`src/rtl/ctrl_pkg.sv`:
```
// Shared decode constants, ALU command encodings and the sequencer state type
// for the sequencing control unit.
package ctrl_pkg;

    typedef enum logic [1:0] {
        IDLE     = 2'd0,
        MEM_WAIT = 2'd1,
        BLOCK    = 2'd2
    } state_e;

    localparam logic [1:0] MODE_ALU = 2'b00;
    localparam logic [1:0] MODE_MEM = 2'b01;
    localparam logic [1:0] MODE_BR  = 2'b10;
    localparam logic [1:0] MODE_BLK = 2'b11;

    // Instruction opcode field values
    localparam logic [3:0] OP_MOV = 4'b1101;
    localparam logic [3:0] OP_MVN = 4'b1111;
    localparam logic [3:0] OP_ADD = 4'b0100;
    localparam logic [3:0] OP_ADC = 4'b0101;
    localparam logic [3:0] OP_SUB = 4'b0010;
    localparam logic [3:0] OP_SBC = 4'b0110;
    localparam logic [3:0] OP_AND = 4'b0000;
    localparam logic [3:0] OP_ORR = 4'b1100;
    localparam logic [3:0] OP_EOR = 4'b0001;
    localparam logic [3:0] OP_CMP = 4'b1010;
    localparam logic [3:0] OP_TST = 4'b1000;

    // ALU command encodings driven on EXE_CMD
    localparam logic [3:0] EXE_NOP = 4'b0000;
    localparam logic [3:0] EXE_MOV = 4'b0001;
    localparam logic [3:0] EXE_MVN = 4'b1001;
    localparam logic [3:0] EXE_ADD = 4'b0010;
    localparam logic [3:0] EXE_ADC = 4'b0011;
    localparam logic [3:0] EXE_SUB = 4'b0100;
    localparam logic [3:0] EXE_SBC = 4'b0101;
    localparam logic [3:0] EXE_AND = 4'b0110;
    localparam logic [3:0] EXE_ORR = 4'b0111;
    localparam logic [3:0] EXE_EOR = 4'b1000;

    typedef struct packed {
        logic [3:0] exe_cmd;
        logic       wb_en;
    } alu_dec_t;

    // CMP/TST reuse the SUB/AND datapath but only update flags.
    function automatic alu_dec_t alu_decode(input logic [3:0] op);
        alu_dec_t d;
        case (op)
            OP_MOV:  d = '{exe_cmd: EXE_MOV, wb_en: 1'b1};
            OP_MVN:  d = '{exe_cmd: EXE_MVN, wb_en: 1'b1};
            OP_ADD:  d = '{exe_cmd: EXE_ADD, wb_en: 1'b1};
            OP_ADC:  d = '{exe_cmd: EXE_ADC, wb_en: 1'b1};
            OP_SUB:  d = '{exe_cmd: EXE_SUB, wb_en: 1'b1};
            OP_SBC:  d = '{exe_cmd: EXE_SBC, wb_en: 1'b1};
            OP_AND:  d = '{exe_cmd: EXE_AND, wb_en: 1'b1};
            OP_ORR:  d = '{exe_cmd: EXE_ORR, wb_en: 1'b1};
            OP_EOR:  d = '{exe_cmd: EXE_EOR, wb_en: 1'b1};
            OP_CMP:  d = '{exe_cmd: EXE_SUB, wb_en: 1'b0};
            OP_TST:  d = '{exe_cmd: EXE_AND, wb_en: 1'b0};
            default: d = '{exe_cmd: EXE_NOP, wb_en: 1'b0};
        endcase
        return d;
    endfunction

endpackage

```
`src/rtl/lsb_encoder.sv`:
```
// Priority encoder returning the index of the lowest set bit of a mask,
// with a flag telling whether any bit is set.
module lsb_encoder #(
    parameter int NUM_REGS = 16
) (
    input  logic [NUM_REGS-1:0]         mask,
    output logic [$clog2(NUM_REGS)-1:0] idx,
    output logic                        valid
);
    localparam int IW = $clog2(NUM_REGS);

    // Scan from the top so the lowest set bit is the last one written.
    always_comb begin
        idx   = '0;
        valid = 1'b0;
        for (int i = NUM_REGS - 1; i >= 0; i--) begin
            if (mask[i]) begin
                idx   = IW'(i);
                valid = 1'b1;
            end
        end
    end

endmodule

```
`src/rtl/seq_control_unit.sv`:
```
// Decode-stage control unit: same-cycle ALU/branch decode, single memory
// accesses that wait on the cache, and multi-beat block transfers.
module seq_control_unit
    import ctrl_pkg::*;
#(
    parameter int NUM_REGS   = 16,
    parameter int WORD_BYTES = 4
) (
    input  logic                                         clk,
    input  logic                                         rst,
    input  logic                                         instr_valid,
    input  logic [3:0]                                   opcode,
    input  logic [1:0]                                   mode,
    input  logic                                         S_IN,
    input  logic [NUM_REGS-1:0]                          reg_list,
    input  logic                                         mem_ready,
    output logic [3:0]                                   EXE_CMD,
    output logic                                         writeBackEn,
    output logic                                         MEM_R_en,
    output logic                                         MEM_W_en,
    output logic                                         b,
    output logic                                         S,
    output logic                                         stall,
    output logic [$clog2(NUM_REGS)-1:0]                  xfer_reg,
    output logic [$clog2(NUM_REGS*WORD_BYTES):0]         addr_offset,
    output logic                                         done,
    output state_e                                       state_dbg
);
    localparam int IW = $clog2(NUM_REGS);
    localparam int AW = $clog2(NUM_REGS * WORD_BYTES) + 1;
    localparam int CW = $clog2(NUM_REGS) + 1;

    state_e              state_q, state_d;
    logic [NUM_REGS-1:0] mask_q, mask_d;
    logic [CW-1:0]       cnt_q, cnt_d;
    logic                s_q, s_d;
    logic [IW-1:0]       lsb_idx;
    logic                lsb_valid;
    alu_dec_t            dec;

    lsb_encoder #(.NUM_REGS(NUM_REGS)) u_lsb (
        .mask  (mask_q),
        .idx   (lsb_idx),
        .valid (lsb_valid)
    );

    assign dec       = alu_decode(opcode);
    assign state_dbg = state_q;

    always_ff @(posedge clk or negedge rst) begin
        if (!rst) begin
            state_q <= IDLE;
            mask_q  <= '0;
            cnt_q   <= '0;
            s_q     <= 1'b0;
        end else begin
            state_q <= state_d;
            mask_q  <= mask_d;
            cnt_q   <= cnt_d;
            s_q     <= s_d;
        end
    end

    always_comb begin
        state_d     = state_q;
        mask_d      = mask_q;
        cnt_d       = cnt_q;
        s_d         = s_q;
        EXE_CMD     = EXE_NOP;
        writeBackEn = 1'b0;
        MEM_R_en    = 1'b0;
        MEM_W_en    = 1'b0;
        b           = 1'b0;
        S           = 1'b0;
        stall       = 1'b0;
        xfer_reg    = '0;
        addr_offset = '0;
        done        = 1'b0;
        case (state_q)
            IDLE: begin
                if (instr_valid) begin
                    case (mode)
                        MODE_ALU: begin
                            EXE_CMD     = dec.exe_cmd;
                            writeBackEn = dec.wb_en;
                            S           = S_IN;
                        end
                        MODE_BR: b = 1'b1;
                        MODE_MEM: begin
                            EXE_CMD     = EXE_ADD;
                            MEM_R_en    = S_IN;
                            MEM_W_en    = !S_IN;
                            writeBackEn = S_IN;
                            if (mem_ready) begin
                                done = 1'b1;
                            end else begin
                                stall   = 1'b1;
                                s_d     = S_IN;
                                state_d = MEM_WAIT;
                            end
                        end
                        default: begin
                            // Block transfer: the first beat is issued from BLOCK,
                            // so mem_ready in this cycle is deliberately ignored.
                            if (reg_list == '0) begin
                                done = 1'b1;
                            end else begin
                                stall   = 1'b1;
                                mask_d  = reg_list;
                                s_d     = S_IN;
                                cnt_d   = '0;
                                state_d = BLOCK;
                            end
                        end
                    endcase
                end
            end
            MEM_WAIT: begin
                EXE_CMD     = EXE_ADD;
                MEM_R_en    = s_q;
                MEM_W_en    = !s_q;
                writeBackEn = s_q;
                if (mem_ready) begin
                    done    = 1'b1;
                    s_d     = 1'b0;
                    state_d = IDLE;
                end else begin
                    stall = 1'b1;
                end
            end
            BLOCK: begin
                stall       = 1'b1;
                EXE_CMD     = EXE_ADD;
                MEM_R_en    = s_q;
                MEM_W_en    = !s_q;
                writeBackEn = s_q;
                xfer_reg    = lsb_idx;
                addr_offset = AW'(cnt_q) * AW'(WORD_BYTES);
                if (!lsb_valid) begin
                    state_d = IDLE;
                end else if (mem_ready) begin
                    mask_d[lsb_idx] = 1'b0;
                    cnt_d           = cnt_q + CW'(1);
                    if (mask_d == '0) begin
                        done    = 1'b1;
                        cnt_d   = '0;
                        s_d     = 1'b0;
                        state_d = IDLE;
                    end
                end
            end
            default: state_d = IDLE;
        endcase
        // Reset silences every output immediately, not just at the next edge.
        if (!rst) begin
            EXE_CMD     = EXE_NOP;
            writeBackEn = 1'b0;
            MEM_R_en    = 1'b0;
            MEM_W_en    = 1'b0;
            b           = 1'b0;
            S           = 1'b0;
            stall       = 1'b0;
            xfer_reg    = '0;
            addr_offset = '0;
            done        = 1'b0;
        end
    end

endmodule

```
`config.mk`:
```
export PLATFORM = asap7
export DESIGN_NAME = seq_control_unit
export DESIGN_NICKNAME = d
export VERILOG_FILES = /design/src/rtl/ctrl_pkg.sv /design/src/rtl/lsb_encoder.sv /design/src/rtl/seq_control_unit.sv
export SDC_FILE = /design/constraint.sdc
export NUM_CORES = 1
export LEC_CHECK = 0
export BUFFER_PORTS_ARGS = -buffer_cell BUFx2_ASAP7_75t_R
export CAP_MARGIN = 20
export CORE_ASPECT_RATIO = 1.2
export CORE_UTILIZATION = 45
export CORNER = BC
export DETAILED_ROUTE_END_ITERATION = 6
export GPL_ROUTABILITY_DRIVEN = 0
export PLACE_DENSITY = 0.73
export SKIP_LAST_GASP = 1
export SYNTH_ARGS = -nofsm -noshare
export SYNTH_HDL_FRONTEND = slang
export SYNTH_SLANG_ARGS = --single-unit
```
`constraint.sdc`:
```
# times in ps, capacitances in fF
create_clock -name clk -period 370 [get_ports clk]
set_input_delay 37 -clock clk [delete_from_list [all_inputs] [get_ports clk]]
set_output_delay 37 -clock clk [all_outputs]
set_load 2 [all_outputs]
```
==> impl_metrics.tcl, run 1 <==
set metrics [dict create \
    status "complete, no violations" \
    vdd_drop_max_mv 2.99 \
    wire_per_inst_um 1.89 \
    synthArstFlopShare 1.00 \
    dieHeight_um 11.3 \
    grt_pass1_vias 2587 \
    core_um2 70.4 \
    final_util 0.540 \
    io_pins 51 \
    power_leakage_nw 19.2 \
    start_util 0.460 \
    cts_sinks 24 \
    synth_area_per_cell_um2 0.121 \
    whs_endpoint "mask_q[12]" \
    dr.pass1.iters 2 \
    synth-seq-cells 24 \
    final_cell_mix "BUFx2 (51), AO21x1 (30), INVx1 (29)" \
    cts.reportedPaths.clkPinSlew_ps 35 \
    num_vias 2775 \
    finalSetupTns_ps 0 \
    die_width_um 9.75 \
    cts_tree "built" \
    design.die.area_um2 110 \
    clockBufferDepth 2 \
    post_cts_resized 0 \
    worstPathRequired_ps 333 \
    max_freq_ghz 2.77 \
    layout.nets 356 \
    syn_area_um2 32.4 \
    crit_type "reg2out" \
    drt_iter0_markers 98 \
    multiInputGateArea_um2 20.4 \
    synth_top_area_share 0.281 \
    synth_cell_types 41 \
    cts_hold_buffers 0 \
    cts-root-buf "BUFx2" \
    min-delay-start "reg_list[12]" \
    numCtsBuffers 3 \
    slew-limit-headroom 0.635 \
    fin_skew_ps 4.35 \
    wl_um 747 \
    synth.largest_area_cell "DFFASRHQNx1" \
    hold_violations 0 \
    slew_viol_final 0 \
    tightest_slew_ps 117 \
    port_buffers 48 \
    netlist_top_cells_area "DFFASRHQNx1 (28%), AO21x1 (8.1%), AOI21x1 (5.4%), AND2x2 (4.9%), AND3x1 (4.3%)" \
    grt_pass1_wl_um 1210 \
    seq_area_frac_synth 0.281 \
    synth_top_flop_cell "DFFASRHQNx1" \
    cp.arrival_ps 325 \
    grt_use_total 0.0845 \
    cp_max_fo 10 \
    ff_latch_area_um2 9.10 \
    antenna_cells 0 \
    std_cell_rows 34 \
    grt_max_degree 33 \
    cts_setup_buffers 0 \
    areaGrowthSynthToFinish_pct 17.3 \
    holdCritPathClass "in2reg" \
    clk_latency_ps 39 \
    power.density_mw_per_mm2 13800 \
    cts_max_level 1 \
    rrSetupSlack_ps 73 \
    drtAntennaViolNets 0 \
    yosysWarnings 1 \
    setup_viol 0 \
    netlist_instances 267 \
    timing.rr.start "mask_q[5]" \
    worst-r2r-cell-count 10 \
    grt_overflow 0 \
    hold_depth 2 \
    cap_violations 0 \
    period_minus_slack_ps 362 \
    final_common_cell "BUFx2" \
    hpwl_um 595 \
    drt_drc_violations_left 0 \
    min_period_over_period 0.977 \
    rr_endpoint "cnt_q[4]" \
    vias_per_cell 7.01 \
    drive_gt1_frac 0.329 \
    crit_path_end_kind "output port" \
    startpoint_type "flip-flop" \
    rsz0062_at_grt "false" \
    fill_cells 415 \
]
==> metal layers <==
layer	GRT usage	vias to the layer above	wire length [um]
M7	0	-	0
M6	0	0	0
M5	0.0404	0	47
M4	0.0153	43	57
M3	0.179	172	384
M2	0.177	1507	258
M1	-	1053	-
==> synth_stat cells (2+ instances only) <==
master,number
BUFx3,2
OA211x2,9
BUFx6f,2
AND4x1,9
OR4x1,4
OAI21x1,8
NOR2x1,12
OA21x2,5
XNOR2x2,2
NAND2x1,15
AOI211x1,2
OAI22x1,5
DFFASRHQNx1,24
OR3x1,8
AOI21x1,15
AO32x1,9
OA22x2,2
AO22x1,2
AND2x2,18
INVx1,29
XOR2x2,4
BUFx2,15
AND3x1,16
OR2x2,4
AO21x1,30
==> cell type report <==
class / instances / area share
Clock buffer: 3 / 0.00575
Clock inverter: 1 / 0.00192
Inverter: 29 / 0.0334
Multi-Input combinational cell: 193 / 0.536
Sequential cell: 24 / 0.239
Tap cell: 68 / 0.0521
Tie cell: 26 / 0.0299
Timing Repair Buffer: 52 / 0.101
==> flip-flops by register name (all words and copies together) (netlist names) <==
register   cells
state_dbg      2
cnt_q          5
s_q            1
mask_q        16
==> worst max-delay path, cell delays in order (launching register included) <==
cell	delay [ps]
DFFASRHQNx1	71
AND2x2	28
AOI22x1	13
AND4x1	24
AO21x2	19
AND2x2	22
OA222x2	26
AND5x1	29
AND3x1	22
AO22x2	17
BUFx2	15
==> per-stage QoR <==
stage	hold slack (ps)	setup WS [ps]	instance area (um2)	power (W)	cells
after global placement	45.6	59.4	37.7	0.000474	392
final	7.74	8.49	38.0	0.000525	396
after detailed placement	46.7	56.0	37.7	0.000477	392
after floorplan	20.1	75.2	33.5	0.000446	291
after global routing	6.09	0.0401	38.0	0.000543	396
after CTS	7.76	9.31	38.0	0.000522	396
==> worst max path at each step <==
stage                   start  endpoint  depth (start not counted)  slack [ps]
floorplan           mask_q[5]      done                         11          75
global placement    mask_q[5]      done                         10          59
detailed placement  mask_q[5]      done                         10          56
CTS                 mask_q[5]      done                         10           9
global route        mask_q[5]      done                         10        0.04
finish              mask_q[5]      done                         10           8
==> report_power, final <==
part	switching [W]	internal [W]
sequential	0.0000611	0.000125
clock	0.0000337	0.0000128
combinational	0.000152	0.000141
total	0.000246	0.000279
==> cells by family after synthesis <==
| group | synth area share |
|---|---|
| xor gates and xnor gates | 0.0297 |
| DFF | 0.281 |
| other | 0.00270 |
| and+or+nand+nor | 0.254 |
| adders and majority gates | 0.00405 |
| AOI/OAI and AO/OA | 0.342 |
| buffers and inverters | 0.0873 |
Note: power is estimated with default switching activity, not from simulation.
==> run 2, diff against run 1 <==
==> constraint.sdc (replaced) <==
# times in ps, capacitances in fF
create_clock -name clk -period 370 [get_ports clk]
set_input_delay 18.5 -clock clk [delete_from_list [all_inputs] [get_ports clk]]
set_output_delay 18.5 -clock clk [all_outputs]
set_load 2 [all_outputs]
==> run 2 against run 1 <==
Register-to-register slack got worse by 2 ps. Non-clock buffer count increased by 15. Fmax grew 5.1%. Critical endpoint unchanged. Highest routed layer unchanged.
==> impl_metrics.tcl, run 2 (synthesis gave the netlist of run 1 again) <==
set metrics [dict create \
    place_inst 391 \
    clockBufferDepth 2 \
    holdCritPathClass "in2reg" \
    core_um2 70.4 \
    crit_type "reg2out" \
    route.top_layer_used "M5" \
    finalSetupTns_ps 0 \
    dr_wl_m3_um 382 \
    max_freq_ghz 2.91 \
    fin_skew_ps 4.31 \
    wl_m4_um 64 \
    tightest_slew_ps 114 \
    wl_um 744 \
    power.density_mw_per_mm2 13700 \
    cp_max_fo 10 \
    clk_latency_ps 38 \
    slew_viol_final 0 \
    dieHeight_um 11.3 \
    slowest_delay_ps 71 \
    dr.pass1.iters 2 \
    drt_iter0_markers 91 \
    vdd_drop_max_mv 2.74 \
    largest_register_ffs 16 \
    final_cell_mix "BUFx2 (67), AO21x1 (30), INVx1 (29)" \
    worstPathRequired_ps 352 \
    drtAntennaViolNets 0 \
    slew-limit-headroom 0.644 \
    grt_overflow 0 \
    start_util 0.460 \
    die_width_um 9.75 \
    crit_top_cell "AND2x2" \
    port_buffers 48 \
    cts.reportedPaths.clkPinSlew_ps 32 \
    drt_drc_violations_left 0 \
    rsz0062_at_grt "false" \
    std_cell_rows 34 \
    crit_path_end_kind "output port" \
    design.die.area_um2 110 \
    drive_gt1_frac 0.359 \
    vias_per_cell 6.72 \
    cp.arrival_ps 325 \
    power_leakage_nw 20.0 \
    cts-root-buf "BUFx2" \
    wire_per_inst_um 1.81 \
    setup_viol 0 \
    path_cells "AND2x2 -> AOI22x1 -> AND4x1 -> AO21x2 -> AND2x2 -> OA222x2 -> AND5x1 -> AND3x1 -> AO22x2 -> BUFx2" \
    cts_tree "built" \
    final_common_cell "BUFx2" \
    hold_depth 3 \
    hpwl_um 590 \
    grt_use_total 0.0846 \
    hold_violations 0 \
    startpoint_type "flip-flop" \
    crit_path_top_delay_cell "DFFASRHQNx1" \
    numCtsBuffers 3 \
    min_period_over_period 0.930 \
    cts_sinks 24 \
    instances_no_fill 411 \
    layout.nets 371 \
    num_vias 2760 \
    fill_cells 382 \
    grt_pass1_wl_um 1230 \
    io_pins 51 \
    antenna_cells 0 \
    grt_pass1_vias 2645 \
    wl_m2_um 268 \
    cap_violations 0 \
    areaGrowthSynthToFinish_pct 21.0 \
    grt_max_degree 33 \
    period_minus_slack_ps 344 \
    top_register "mask_q" \
    cts_setup_buffers 0 \
    worst-r2r-cell-count 10 \
    cts_max_level 1 \
    status "complete, no violations" \
]
[run 2: worst paths after layout]
path | slack (ps) | to | from
max | 26 | done | mask_q[5]
min | 3 | mask_q[7] | reg_list[7]
max reg2reg | 71 | cnt_q[4] | mask_q[5]
min reg2reg | 47 | cnt_q[3] | cnt_q[3]
max in group asynchronous | 340 | state_dbg[0] | rst
min in group asynchronous | 10 | mask_q[10] | rst
[run 2: repair_timing]
item	4_1_cts	5_1_grt
hold buffers	16	0
hold endpoints to repair	25	0
gates resized for setup	0	0
[run 2: stage by stage]
stage	utilization	power, W	worst slack, ps	cell area (um2)	hold slack (ps)
after floorplan	-	0.000446	93.7	33.5	1.60
after global placement	0.535	0.000474	77.5	37.6	34.4
after detailed placement	0.535	0.000477	74.8	37.6	34.7
after CTS	0.557	0.000534	27.9	39.2	2.57
after global routing	0.557	0.000554	19.0	39.2	2.00
final	0.557	0.000537	26.1	39.2	3.11
[run 2: layer usage]
metal	vias up	global-route usage
M2	1468	0.184
M1	1083	-
M7	-	0
M4	37	0.0167
M3	172	0.185
M5	0	0.0227
M6	0	0
[run 2: critical path: cells and delay by family (launching register included)]
family,cells,cell delay [ps]
and+or+nand+nor,5,125
AOI/OAI and AO/OA,4,75
DFF,1,71
buffers and inverters,1,15
[run 2: area by class of cell]
| cell class | count | area [um2] | share of cell area |
|---|---|---|---|
| clock buffers | 4 | 0.394 | 0.0100 |
| well taps | 68 | 1.98 | 0.0506 |
| flip-flops and latches | 24 | 9.10 | 0.232 |
| multi-input cells | 193 | 20.4 | 0.520 |
| inverters | 29 | 1.27 | 0.0324 |
| repair buffers | 67 | 4.93 | 0.126 |
| tie cells | 26 | 1.14 | 0.0290 |
[run 2: report_power, final]
| group | internal [W] | leakage, nW | switching, W |
|---|---|---|---|
| registers | 0.000125 | 2.66 | 0.0000620 |
| clock network | 0.0000233 | 0.283 | 0.0000308 |
| logic | 0.000144 | 17.0 | 0.000152 |
| total | 0.000292 | 20.0 | 0.000245 |
